[src/rtl/alu_pkg.sv]
// Shared ALU definitions: opcodes, flag bit positions, issuer FSM states.
package alu_pkg;

  localparam int unsigned OP_W   = 3;
  localparam int unsigned FLAG_W = 4;

  localparam logic [OP_W-1:0] OP_ADD = 3'b000;
  localparam logic [OP_W-1:0] OP_SUB = 3'b001;
  localparam logic [OP_W-1:0] OP_AND = 3'b010;
  localparam logic [OP_W-1:0] OP_OR  = 3'b011;
  localparam logic [OP_W-1:0] OP_XOR = 3'b111;

  localparam int unsigned FLAG_N = 3;
  localparam int unsigned FLAG_Z = 2;
  localparam int unsigned FLAG_C = 1;
  localparam int unsigned FLAG_V = 0;

  typedef enum logic [1:0] {
    IDLE = 2'd0,
    EXEC = 2'd1,
    RESP = 2'd2
  } issuer_state_t;

  function automatic logic is_legal_op(input logic [OP_W-1:0] op);
    case (op)
      OP_ADD, OP_SUB, OP_AND, OP_OR, OP_XOR: return 1'b1;
      default:                               return 1'b0;
    endcase
  endfunction

endpackage

[src/rtl/alu_cmd_fifo.sv]
// Synchronous command FIFO; full/empty come from an explicit occupancy count.
module alu_cmd_fifo #(
  parameter int unsigned W     = 11,
  parameter int unsigned DEPTH = 4
) (
  input  logic         clk,
  input  logic         rst_n,
  input  logic         push,
  input  logic         pop,
  input  logic [W-1:0] din,
  output logic [W-1:0] dout,
  output logic         full,
  output logic         empty
);

  localparam int unsigned AW = (DEPTH > 1) ? $clog2(DEPTH) : 1;
  localparam int unsigned CW = $clog2(DEPTH + 1);

  logic [W-1:0]  r_mem [DEPTH];
  logic [AW-1:0] r_wr_ptr;
  logic [AW-1:0] r_rd_ptr;
  logic [CW-1:0] r_count;
  logic          w_do_push;
  logic          w_do_pop;

  assign w_do_push = push && !full;
  assign w_do_pop  = pop && !empty;

  // Pointers wrap naturally because DEPTH is a power of two.
  always_ff @(posedge clk or negedge rst_n) begin
    if (!rst_n) begin
      r_wr_ptr <= '0;
      r_rd_ptr <= '0;
      r_count  <= '0;
    end else begin
      if (w_do_push) r_wr_ptr <= r_wr_ptr + AW'(1);
      if (w_do_pop)  r_rd_ptr <= r_rd_ptr + AW'(1);
      case ({w_do_push, w_do_pop})
        2'b10:   r_count <= r_count + CW'(1);
        2'b01:   r_count <= r_count - CW'(1);
        default: r_count <= r_count;
      endcase
    end
  end

  always_ff @(posedge clk) begin
    if (w_do_push) r_mem[r_wr_ptr] <= din;
  end

  assign dout  = r_mem[r_rd_ptr];
  assign full  = (r_count == CW'(DEPTH));
  assign empty = (r_count == '0);

endmodule

[src/rtl/alu_cmd_issuer.sv]
// Buffers ALU commands, issues them one at a time, returns results in order
// and keeps sticky flags plus a completed-operation counter.
module alu_cmd_issuer
  import alu_pkg::*;
#(
  parameter int unsigned N     = 4,
  parameter int unsigned DEPTH = 4
) (
  input  logic              clk,
  input  logic              rst_n,
  input  logic              cmd_valid,
  output logic              cmd_ready,
  input  logic [N-1:0]      cmd_a,
  input  logic [N-1:0]      cmd_b,
  input  logic [OP_W-1:0]   cmd_op,
  output logic [N-1:0]      alu_a,
  output logic [N-1:0]      alu_b,
  output logic [OP_W-1:0]   alu_op,
  input  logic [N-1:0]      alu_result,
  input  logic              alu_n,
  input  logic              alu_z,
  input  logic              alu_c,
  input  logic              alu_v,
  output logic              rsp_valid,
  input  logic              rsp_ready,
  output logic [N-1:0]      rsp_result,
  output logic [FLAG_W-1:0] rsp_flags,
  output logic              rsp_err,
  output logic [FLAG_W-1:0] flags_q,
  output logic [7:0]        op_count
);

  localparam int unsigned W = 2 * N + OP_W;

  logic [W-1:0]      w_din;
  logic [W-1:0]      w_dout;
  logic              w_full;
  logic              w_empty;
  logic              w_push;
  logic              w_pop;
  logic              w_load;
  logic              w_capture;
  logic              w_retire;
  logic              w_legal;
  logic [FLAG_W-1:0] w_alu_flags;

  issuer_state_t r_state;
  issuer_state_t w_state_nxt;

  logic [N-1:0]      r_alu_a;
  logic [N-1:0]      r_alu_b;
  logic [OP_W-1:0]   r_alu_op;
  logic              r_rsp_valid;
  logic [N-1:0]      r_rsp_result;
  logic [FLAG_W-1:0] r_rsp_flags;
  logic              r_rsp_err;
  logic [FLAG_W-1:0] r_flags_q;
  logic [7:0]        r_op_count;

  assign w_din     = {cmd_a, cmd_b, cmd_op};
  assign w_push    = cmd_valid && !w_full;
  assign w_pop     = w_load;
  assign cmd_ready = !w_full;

  alu_cmd_fifo #(
    .W     (W),
    .DEPTH (DEPTH)
  ) u_fifo (
    .clk   (clk),
    .rst_n (rst_n),
    .push  (w_push),
    .pop   (w_pop),
    .din   (w_din),
    .dout  (w_dout),
    .full  (w_full),
    .empty (w_empty)
  );

  always_ff @(posedge clk or negedge rst_n) begin
    if (!rst_n) r_state <= IDLE;
    else        r_state <= w_state_nxt;
  end

  // RESP always has rsp_valid set, so rsp_ready alone completes the handshake.
  always_comb begin
    w_state_nxt = r_state;
    w_load      = 1'b0;
    w_capture   = 1'b0;
    w_retire    = 1'b0;
    case (r_state)
      IDLE: begin
        if (!w_empty) begin
          w_load      = 1'b1;
          w_state_nxt = EXEC;
        end
      end
      EXEC: begin
        w_capture   = 1'b1;
        w_state_nxt = RESP;
      end
      RESP: begin
        if (rsp_ready) begin
          w_retire = 1'b1;
          if (!w_empty) begin
            w_load      = 1'b1;
            w_state_nxt = EXEC;
          end else begin
            w_state_nxt = IDLE;
          end
        end
      end
      default: w_state_nxt = IDLE;
    endcase
  end

  always_comb begin
    w_alu_flags         = '0;
    w_alu_flags[FLAG_N] = alu_n;
    w_alu_flags[FLAG_Z] = alu_z;
    w_alu_flags[FLAG_C] = alu_c;
    w_alu_flags[FLAG_V] = alu_v;
  end

  assign w_legal = is_legal_op(r_alu_op);

  // Illegal ops return zeroed data and leave the sticky state untouched.
  always_ff @(posedge clk or negedge rst_n) begin
    if (!rst_n) begin
      r_alu_a      <= '0;
      r_alu_b      <= '0;
      r_alu_op     <= '0;
      r_rsp_valid  <= 1'b0;
      r_rsp_result <= '0;
      r_rsp_flags  <= '0;
      r_rsp_err    <= 1'b0;
      r_flags_q    <= '0;
      r_op_count   <= '0;
    end else begin
      if (w_load) {r_alu_a, r_alu_b, r_alu_op} <= w_dout;
      if (w_capture) begin
        r_rsp_valid  <= 1'b1;
        r_rsp_err    <= !w_legal;
        r_rsp_result <= w_legal ? alu_result : '0;
        r_rsp_flags  <= w_legal ? w_alu_flags : '0;
        if (w_legal) begin
          r_flags_q  <= w_alu_flags;
          r_op_count <= r_op_count + 8'(1);
        end
      end else if (w_retire) begin
        r_rsp_valid <= 1'b0;
      end
    end
  end

  assign alu_a      = r_alu_a;
  assign alu_b      = r_alu_b;
  assign alu_op     = r_alu_op;
  assign rsp_valid  = r_rsp_valid;
  assign rsp_result = r_rsp_result;
  assign rsp_flags  = r_rsp_flags;
  assign rsp_err    = r_rsp_err;
  assign flags_q    = r_flags_q;
  assign op_count   = r_op_count;

endmodule

[config.mk]
export PLATFORM = asap7
export DESIGN_NAME = alu_cmd_issuer
export DESIGN_NICKNAME = d
export VERILOG_FILES = /design/src/rtl/alu_pkg.sv /design/src/rtl/alu_cmd_fifo.sv /design/src/rtl/alu_cmd_issuer.sv
export SDC_FILE = /design/constraint.sdc
export NUM_CORES = 1
export LEC_CHECK = 0
export BUFFER_PORTS_ARGS = -buffer_cell BUFx2_ASAP7_75t_R
export CAP_MARGIN = 20
export CORE_UTILIZATION = 27
export CORNER = TC
export CTS_BUF_LIST = BUFx16f_ASAP7_75t_R
export DETAILED_ROUTE_END_ITERATION = 7
export PLACE_DENSITY = 0.52
export SLEW_MARGIN = 20
export SYNTH_ARGS = -nofsm -noshare
export SYNTH_HDL_FRONTEND = slang
export SYNTH_SLANG_ARGS = --single-unit
export TNS_END_PERCENT = 1
[constraint.sdc]
# times in ps, capacitances in fF
create_clock -name clk -period 315 [get_ports clk]
set_input_delay 15.75 -clock clk [delete_from_list [all_inputs] [get_ports clk]]
set_output_delay 15.75 -clock clk [all_outputs]
set_load 1 [all_outputs]
==> PnR_summary.wiki, run 1 <==
{| class="wikitable"
! Metric !! Value
|-
| M2 track demand over resource || 11.98%
|-
| Worst-path maximum fanout || 14
|-
| Sum of negative setup slack || 0 ps
|-
| Routed M4 length || 86 µm
|-
| Slew at the pin closest to its max-slew limit || 187.2 ps
|-
| Number of storage elements in the synthesis netlist || 86
|-
| Share of the synthesized area in the top cell type || 27.72%
|-
| Initial core utilization || 27.63%
|-
| Cell count after placement || 596
|-
| Wire length of the first global-routing pass || 1821 µm
|-
| Area of the die || 275.0 µm²
|-
| Clock slew at the register clock pins of the worst setup and hold paths || 11 ps
|-
| Worst-skew pair later-pin latency || 49 ps
|-
| Total clock buffers created by CTS || 9
|-
| Via count of the first global-routing pass || 3538
|-
| Most common cell in the netlist || INVx1
|-
| Clock period minus final worst setup slack || 278.3 ps
|-
| Layer carrying the most global-route usage || M2
|-
| Final worst setup slack || 36.67 ps
|-
| Most frequently used flop master after synthesis || DFFHQNx1
|-
| CTS H-Tree Depth || 3
|-
| GRT Util Overall || 5.152%
|-
| Run status || complete, no violations
|-
| Maximum frequency from static timing analysis || 3.593 GHz
|-
| Max Slew Vio Count || 0
|-
| Chip Width || 16.58 µm
|-
| Wirelength per Cell || 1.798 µm
|-
| Setup repair after global routing missed its margin || false
|-
| IR drop worst, VDD || 6.624 mV
|-
| Endpoint class of the critical path || flop
|-
| Mapped Avg Cell Area || 0.1387 µm²
|-
| Clock sink count || 86
|-
| Kind of cell with the highest combined delay on the critical path || buffers and inverters
|-
| Leak || 49.48 nW
|-
| Startpoint Class || flop
|-
| FFs w/ async S/R, synth || 48.84%
|-
| Core Region || 207.9 µm²
|-
| Post-DP HPWL || 785 µm
|-
| Largest net degree at the start of global routing || 46
|-
| Area overhead of the layout relative to synthesis || 20.46%
|-
| Slowest cell delay on critical path || 72 ps
|-
| Data arrival time of the critical path || 314 ps
|-
| Final wirelength || 1133 µm
|-
| Via count || 3729
|-
| Class of the tightest hold or removal check || in2async
|-
| Worst setup timing slack at the placement stage || 36.87 ps
|-
| Fraction of layout cells with a size suffix above 1 || 29.58%
|-
| Wire length on M3 || 527 µm
|-
| Drt first pass iters || 4
|-
| Number of distinct library cell variants in the gate-level netlist after synthesis || 30
|-
| Power density relative to cell area || 26120 nW/µm²
|-
| Net count, final || 543
|-
| Row cnt || 53
|-
| Remaining DRCs || 0
|-
| Crit Path Category || reg2reg
|-
| M3 track demand over resource in global routing || 9.792%
|-
| Post-synthesis instance area || 57.43 µm²
|-
| Post-detailed-route via-to-cell ratio || 5.919
|-
| Die boundary height || 16.58 µm
|-
| Count of instances resized after the clock tree is built || 0
|-
| Number of antenna-violating nets in the routed design || 0
|-
| Clock root cell || BUFx16f
|-
| Clock tree from TritonCTS || done
|-
| Post-CTS setup repair buffer count || 0
|-
| Worst path required time || 350 ps
|-
| Count of pins on the block boundary || 57
|-
| Synth top cells by count || INVx1 (74), AO21x1 (48), DFFHQNx1 (44)
|-
| Count of synthesis-stage warnings from yosys || 1
|-
| Critical-path cell with the highest stage delay || NAND2x1
|-
| M2 routed wirelength after detailed routing || 492 µm
|-
| Global-route congestion overflow total || 0
|-
| Critical Path, Cell by Cell || BUFx3 > INVx1 > NAND2x1 > AO21x1
|-
| M4 Usage GRT || 2.307%
|-
| Max-cap check violation count || 0
|-
| Final worst hold slack || 1.388 ps
|-
| Final hold violation count || 0
|-
| Synth Instances || 414
|-
| Number of buffer and inverter stages on the critical path || 2
|-
| Number of buffers added on ports || 56
|-
| Routability Congestion || 0.5218
|-
| Final cell count without fillers || 630
|-
| Max Clock Skew || 3.768 ps
|-
| Tcrit/Tclk final || 88.36%
|-
| Ant diodes || 0
|-
| Maximum root-to-sink buffer count || 2
|-
| Initial DRC count || 85
|-
| Sequential-to-total area share from yosys stat || 50.06%
|-
| Most area-hungry cell type in the Yosys netlist || DFFASRHQNx1
|-
| Final setup violation count || 0
|-
| Worst slew margin relative to its limit || 41.52%
|-
| Cells taking the most area after synthesis || DFFASRHQNx1 (28%), DFFHQNx1 (22%), AO21x1 (7.3%)
|}
[cells by family after synthesis]
kind of cell,Yosys count,share of synthesized area [%]
AO/OA/AOI/OAI,105,18.96
XOR/XNOR,14,4.037
buffers and inverters,101,10.26
flip-flops,86,50.06
other,1,0.07616
AND/OR/NAND/NOR,107,16.60
[cell type report]
class / instances / area (µm²)
Sequential cell: 86 / 28.75
Timing Repair Buffer: 79 / 5.876
Tie cell: 42 / 1.837
Clock buffer: 10 / 3.208
Inverter: 76 / 3.368
Multi-Input combinational cell: 226 / 22.74
Fill cell: 1007 / 138.7
Tap cell: 106 / 3.091
Clock inverter: 5 / 0.3062
[placed cells by master, fill, tap and decap left out]
cell type / count
OR4x2: 1
XNOR2x2: 9
DFFASRHQNx1: 42
AND3x1: 24
INVx2: 3
BUFx6f: 1
BUFx2: 75
AND2x2: 4
AO22x1: 4
AOI22x1: 1
AO21x1: 48
OA21x2: 15
INVx1: 75
OR3x2: 1
INVx3: 3
AO211x2: 1
OR2x2: 2
AOI211x1: 1
OR4x1: 3
OR5x1: 3
OA211x2: 27
BUFx16f: 10
NOR2x1: 24
TIEHIx1: 42
OAI21x1: 8
DFFHQNx1: 44
NAND2x1: 31
BUFx3: 3
XNOR2x1: 5
OR3x1: 14
[power breakdown]
part           leakage, nW  switching [mW]  internal (mW)
logic                 26.7           0.366          0.393
clock network         5.40           0.130          0.221
registers             17.3           0.113          0.584
[registers in the layout, indices dropped and copies added, names as in the netlist]
name	flops
u_fifo.r_rd_ptr	2
alu_b	4
rsp_valid	1
rsp_result	4
alu_a	4
u_fifo.r_mem	44
u_fifo.r_wr_ptr	2
rsp_flags	4
alu_op	3
rsp_err	1
u_fifo.r_count	3
r_state	2
op_count	8
flags_q	4
[metrics by stage]
stage	cell area (µm²)	total power, mW	utilization, %
6_report	69.18	1.807	33.28
5_1_grt	69.18	1.881	33.28
4_1_cts	69.18	1.823	33.28
3_5_place_dp	64.28	1.466	30.93
3_3_place_gp	64.28	1.461	30.93
2_1_floorplan	59.22	1.359	-
[routing by layer]
metal | part of all wire (%) | vias up
M1 | - | 1498
M2 | 43 | 2029
M3 | 47 | 175
M4 | 7.6 | 27
M5 | 2.3 | 0
M6 | 0 | 0
M7 | 0 | -
[what timing repair did]
action / 4_1_cts / 5_1_grt
endpoints found under the setup margin: 0 / 0
hold buffers: 19 / 0
endpoints found under the hold margin: 34 / 0
[path summary, 6_finish.rpt]
path,slack [ps],endpoint,depth (start not counted),from
min in group clk,2,rsp_valid,3,rsp_ready
min reg2reg,57,flags_q[3],1,flags_q[3]
max in group asynchronous,272,alu_b[1],1,rst_n
min,1,op_count[4],1,rst_n
max,37,u_fifo.r_mem[2][10],4,u_fifo.r_wr_ptr[1]
max reg2reg,37,u_fifo.r_mem[2][10],4,u_fifo.r_wr_ptr[1]
(Power assumes the default switching activity.)
==> inputs of run 2 (changes only) <==
--- a/config.mk
+++ b/config.mk
@@ -11,6 +11,7 @@
 export CORNER = TC
 export CTS_BUF_LIST = BUFx16f_ASAP7_75t_R
 export DETAILED_ROUTE_END_ITERATION = 7
+export GPL_ROUTABILITY_DRIVEN = 0
 export PLACE_DENSITY = 0.52
 export SLEW_MARGIN = 20
 export SYNTH_ARGS = -nofsm -noshare
==> constraint.sdc (replaced) <==
# times in ps, capacitances in fF
create_clock -name clk -period 300 [get_ports clk]
set_input_delay 15 -clock clk [delete_from_list [all_inputs] [get_ports clk]]
set_output_delay 15 -clock clk [all_outputs]
set_load 1 [all_outputs]
==> PnR_summary.wiki, run 2 (same netlist as run 1, synthesis figures left out) <==
{| class="wikitable"
! Metric !! Value
|-
| Run status || complete, no violations
|-
| Core Region || 207.9 µm²
|-
| Number of buffer and inverter stages on the critical path || 0
|-
| Clock slew at the register clock pins of the worst setup and hold paths || 11 ps
|-
| Die boundary height || 16.58 µm
|-
| Clock period minus final worst setup slack || 261.8 ps
|-
| Cell count after placement || 599
|-
| Worst path required time || 334 ps
|-
| Leak || 49.38 nW
|-
| GRT Util Overall || 5.014%
|-
| Critical Path, Cell by Cell || NAND2x1 > OA211x2 > NAND2x1 > AO21x1
|-
| Initial core utilization || 27.63%
|-
| Minimum setup slack among reg-to-reg paths || 38 ps
|-
| Kind of cell with the highest combined delay on the critical path || compound AO/OA/AOI/OAI gates
|-
| Data arrival time of the critical path || 296 ps
|-
| Max-cap check violation count || 0
|-
| Wirelength per Cell || 1.770 µm
|-
| Maximum frequency from static timing analysis || 3.820 GHz
|-
| Remaining DRCs || 0
|-
| Most frequent cell on the critical path || NAND2x1
|-
| Most flops, register || u_fifo.r_mem
|-
| Post-DP HPWL || 792.9 µm
|-
| Number of buffers added on ports || 56
|-
| IR drop worst, VDD || 7.024 mV
|-
| Number of filler cells placed in the layout || 992
|-
| Global-route congestion overflow total || 0
|-
| Sum of negative setup slack || 0 ps
|-
| Fraction of layout cells with a size suffix above 1 || 29.92%
|-
| Worst path depth || 4
|-
| Wire length of the first global-routing pass || 1781 µm
|-
| Max Clock Skew || 4.945 ps
|-
| Depth of the worst register-to-register path || 4
|-
| Endpoint class of the critical path || flop
|-
| Worst slew margin relative to its limit || 41.70%
|-
| Initial DRC count || 102
|-
| Worst reg2reg path startpoint || u_fifo.r_count[0]
|-
| Timing startpoint of the critical path || u_fifo.r_count[0]
|-
| Critical-path cell with the highest stage delay || DFFASRHQNx1
|-
| Most common cell after layout, fill and taps aside || INVx1
|-
| Util after Layout || 33.31%
|-
| Area overhead of the layout relative to synthesis || 20.56%
|-
| Final hold violation count || 0
|-
| Chip Width || 16.58 µm
|-
| Crit Path Category || reg2reg
|-
| Sequential power share || 38.4%
|-
| Switching component of the power || 638.9 µW
|-
| Count of instances resized after the clock tree is built || 0
|-
| Combinational power share || 43.0%
|-
| Via count of the first global-routing pass || 3513
|-
| Clock root cell || BUFx16f
|-
| Slowest cell delay on critical path || 76 ps
|-
| Clock tree from TritonCTS || done
|-
| CTS H-Tree Depth || 3
|-
| Worst-path maximum fanout || 13
|-
| Startpoint Class || flop
|-
| P_int || 1.244 mW
|-
| Commonest cells after routing, fill and taps aside || INVx1 (76), BUFx2 (75), AO21x1 (48)
|-
| Net count, final || 546
|-
| Clock sink count || 86
|-
| Total clock buffers created by CTS || 9
|-
| Count of pins on the block boundary || 57
|-
| Power density relative to cell area || 27190 nW/µm²
|-
| Class of the tightest hold or removal check || in2async
|-
| Slew at the pin closest to its max-slew limit || 186.6 ps
|-
| Fraction of power consumed by the clock network || 18.6%
|-
| Row cnt || 53
|-
| Final wirelength || 1122 µm
|-
| Worst-skew pair later-pin latency || 49 ps
|-
| Final setup violation count || 0
|-
| Maximum root-to-sink buffer count || 2
|-
| Number of antenna-violating nets in the routed design || 0
|-
| Number of flip-flops under the largest register name || 44
|-
| Largest net degree at the start of global routing || 46
|-
| Drt first pass iters || 4
|-
| Max Slew Vio Count || 0
|-
| Area of the die || 275.0 µm²
|-
| Sw Share || 33.93%
|-
| Post-detailed-route via-to-cell ratio || 5.973
|-
| Setup repair after global routing missed its margin || false
|-
| Via count || 3787
|-
| Final cell count without fillers || 634
|-
| Tcrit/Tclk final || 87.27%
|-
| Ant diodes || 0
|}
==> run 2: worst paths after layout <==
kind                                       to
min                               op_count[7]
max reg2reg                u_fifo.r_mem[1][0]
min reg2reg                        flags_q[2]
min in group clk                rsp_result[0]
max in group asynchronous   u_fifo.r_count[0]
max                        u_fifo.r_mem[1][0]
==> run 2: area by class of cell <==
class / count / area, µm² / area share [%]
multi-input cells: 226 / 22.74 / 32.85
flip-flops and latches: 86 / 28.75 / 41.52
repair buffers: 82 / 6.138 / 8.865
tie cells: 42 / 1.837 / 2.653
clock buffers: 9 / 2.887 / 4.169
inverters: 76 / 3.368 / 4.864
clock inverters: 7 / 0.4228 / 0.6107
well taps: 106 / 3.091 / 4.464
==> run 2: what timing repair did <==
| item | in CTS | in global routing |
|---|---|---|
| setup buffers | 0 | 0 |
| hold endpoints to repair | 34 | 0 |
| hold buffers | 19 | 0 |
==> run 2: per-stage QoR <==
| stage | area (µm²) | total power [mW] | hold WS, ps | setup slack [ps] |
|---|---|---|---|---|
| finish | 69.24 | 1.883 | 3.820 | 38.20 |
| global route | 69.24 | 1.959 | 1.141 | 30.06 |
| CTS | 69.24 | 1.900 | 0.5657 | 38.88 |
| detailed placement | 64.55 | 1.543 | 38.70 | 36.87 |
| global placement | 64.55 | 1.537 | 38.87 | 38.18 |
| floorplan | 59.22 | 1.427 | -6.163 | 64.13 |
==> run 2: worst reg2reg max path, delay by kind of cell, from the launching register on <==
family / cells / stage delay, ps
AND/OR/NAND/NOR: 2 / 83
AO/OA/AOI/OAI: 2 / 91
flip-flops: 1 / 76
==> run 2: power by group through the flow <==
stage	Sequential (mW)	Clock [mW]	Combinational [mW]
after global routing	0.734	0.366	0.860
after detailed placement	0.732	0	0.811
after global placement	0.731	0	0.806
after CTS	0.725	0.356	0.819
after floorplan	0.716	0	0.711
final	0.723	0.349	0.810
==> run 2: per-layer routing <==
layer	share of wire, %	GRT usage, %	wire length [µm]	up-vias
M3	46	9.447	517	173
M2	44	12.00	491	2083
M5	2.1	0.9904	24	0
M1	-	-	-	1508
M6	0	0	0	0
M7	0	0	0	-
M4	7.9	2.110	89	23
==> inputs of run 3 (changes only) <==
--- a/config.mk
+++ b/config.mk
@@ -5,14 +5,15 @@
 export SDC_FILE = /design/constraint.sdc
 export NUM_CORES = 1
 export LEC_CHECK = 0
-export BUFFER_PORTS_ARGS = -buffer_cell BUFx2_ASAP7_75t_R
 export CAP_MARGIN = 20
 export CORE_UTILIZATION = 27
 export CORNER = TC
 export CTS_BUF_LIST = BUFx16f_ASAP7_75t_R
 export DETAILED_ROUTE_END_ITERATION = 7
+export DONT_BUFFER_PORTS = 1
 export GPL_ROUTABILITY_DRIVEN = 0
-export PLACE_DENSITY = 0.52
+export PLACE_DENSITY = 0.5
+export RECOVER_POWER = 50
 export SLEW_MARGIN = 20
 export SYNTH_ARGS = -nofsm -noshare
 export SYNTH_HDL_FRONTEND = slang
==> PnR_summary.wiki, run 3 (same netlist as run 1, synthesis figures left out) <==
{| class="wikitable"
! Metric !! Value
|-
| Worst-skew pair later-pin latency || 49 ps
|-
| Final hold violation count || 0
|-
| Final cell count without fillers || 611
|-
| Worst slew margin relative to its limit || 42.77%
|-
| Count of pins on the block boundary || 57
|-
| Final worst hold slack || 0.1004 ps
|-
| IR drop worst, VDD || 5.948 mV
|-
| Number of buffers added on ports || 0
|-
| Clock sink count || 86
|-
| Cell count after placement || 542
|-
| Worst reg2reg path startpoint || u_fifo.r_count[0]
|-
| Count of instances resized after the clock tree is built || 0
|-
| Post-detailed-route via-to-cell ratio || 6.038
|-
| Area overhead of the layout relative to synthesis || 17.59%
|-
| Fraction of layout cells with a size suffix above 1 || 26.53%
|-
| Commonest cells after routing, fill and taps aside || INVx1 (77), BUFx2 (53), AO21x1 (48)
|-
| Clock period minus final worst setup slack || 277.7 ps
|-
| Setup repair after global routing missed its margin || false
|-
| Clock tree from TritonCTS || done
|-
| Util after Layout || 32.49%
|-
| GRT Util Overall || 5.121%
|-
| Most common cell after layout, fill and taps aside || INVx1
|-
| Class of the tightest hold or removal check || in2async
|-
| Row cnt || 53
|-
| Number of filler cells placed in the layout || 947
|-
| Run status || complete, no violations
|-
| Startpoint Class || flop
|-
| Leak || 47.60 nW
|-
| Net count, final || 523
|-
| Data arrival time of the critical path || 321 ps
|-
| Worst path required time || 343 ps
|-
| Final wirelength || 1122 µm
|-
| Endpoint class of the critical path || flop
|-
| Post-DP HPWL || 774.8 µm
|-
| Most flops, register || u_fifo.r_mem
|-
| Drt first pass iters || 2
|-
| Crit Path Category || reg2reg
|-
| Clock root cell || BUFx16f
|-
| Wire length of the first global-routing pass || 1792 µm
|-
| Slew at the pin closest to its max-slew limit || 183.1 ps
|-
| Tcrit/Tclk final || 92.55%
|-
| Max Clock Skew || 3.983 ps
|-
| Power density relative to cell area || 27620 nW/µm²
|-
| Number of flip-flops under the largest register name || 44
|-
| CTS H-Tree Depth || 3
|-
| Total clock buffers created by CTS || 9
|-
| Remaining DRCs || 0
|-
| Worst-path maximum fanout || 22
|-
| Clock slew at the register clock pins of the worst setup and hold paths || 11 ps
|-
| Maximum frequency from static timing analysis || 3.601 GHz
|-
| Maximum root-to-sink buffer count || 2
|-
| Final setup violation count || 0
|-
| Max Slew Vio Count || 0
|-
| Depth of the worst register-to-register path || 5
|-
| Minimum setup slack among reg-to-reg paths || 22 ps
|-
| Area of the die || 275.0 µm²
|-
| Via count || 3689
|-
| Core Region || 207.9 µm²
|-
| Die boundary height || 16.58 µm
|-
| Global-route congestion overflow total || 0
|-
| Critical register-to-register path endpoint || u_fifo.r_mem[0][8]
|-
| Sum of negative setup slack || 0 ps
|-
| Max-cap check violation count || 0
|-
| Ant diodes || 0
|-
| Initial core utilization || 27.63%
|-
| Post-CTS setup repair buffer count || 0
|-
| Number of antenna-violating nets in the routed design || 0
|-
| Initial DRC count || 68
|-
| Wirelength per Cell || 1.836 µm
|-
| Largest net degree at the start of global routing || 46
|-
| Chip Width || 16.58 µm
|-
| Via count of the first global-routing pass || 3469
|}
==> run 3: changes by cell type in the layout (fill, tap and decap cells not counted) <==
cell,before,now
BUFx2,75,53
BUFx3,6,5
INVx2,3,2
INVx1,76,77
==> run 3: critical path, stage by stage, from the launching register on <==
cell,delay [ps]
DFFASRHQNx1,77
NAND2x1,40
OA211x2,77
NOR2x1,24
AO21x1,25
BUFx2,19
==> run 3: worst max path at each step <==
stage / slack, ps / end / start / cells past startpoint
6_report: 22 / u_fifo.r_mem[0][8] / u_fifo.r_count[0] / 5
5_1_grt: 9 / u_fifo.r_mem[0][8] / u_fifo.r_count[0] / 5
4_1_cts: 27 / u_fifo.r_mem[0][8] / u_fifo.r_count[0] / 5
3_5_place_dp: 31 / u_fifo.r_mem[1][8] / u_fifo.r_count[0] / 4
3_3_place_gp: 32 / u_fifo.r_mem[1][9] / u_fifo.r_count[0] / 4
2_1_floorplan: 64 / u_fifo.r_count[0] / r_state[0] / 5
==> run 3: cell type report <==
type | count | area (µm²) | area share [%]
timing repair buffer | 59 | 4.447 | 6.585
sequential | 86 | 28.75 | 42.57
inverter | 76 | 3.353 | 4.965
clock inverter | 7 | 0.4228 | 0.6261
multi-input combinational | 226 | 22.74 | 33.68
tap | 106 | 3.091 | 4.577
clock buffer | 9 | 2.887 | 4.275
tie | 42 | 1.837 | 2.720
==> run 3: per-layer routing <==
layer  vias up  wire, µm  global-route usage [%]
M7           -         0                       0
M6           0         0                       0
M5           0        23                   1.282
M4          23        84                   2.223
M3         159       524                   9.587
M2        2048       490                   12.02
M1        1459         -                       -
==> run 3: stage by stage <==
step	power, mW	instance area [µm²]	setup slack [ps]
after floorplan	1.427	59.22	64.13
after global placement	1.469	60.38	32.08
after detailed placement	1.475	60.38	31.35
after CTS	1.881	67.55	26.53
after global routing	1.945	67.53	9.495
final	1.865	67.53	22.34
==> run 3: report_power, final <==
group / internal, mW / switching (mW) / total [mW]
sequential: 0.614 / 0.112 / 0.726
combinational: 0.403 / 0.387 / 0.791
clock: 0.212 / 0.137 / 0.349
total: 1.23 / 0.636 / 1.87
==> run 3: timing repair <==
item                                   4_1_cts  5_1_grt
setup endpoints to repair                    0        0
endpoints found under the hold margin      103        0
hold buffers                                53        0
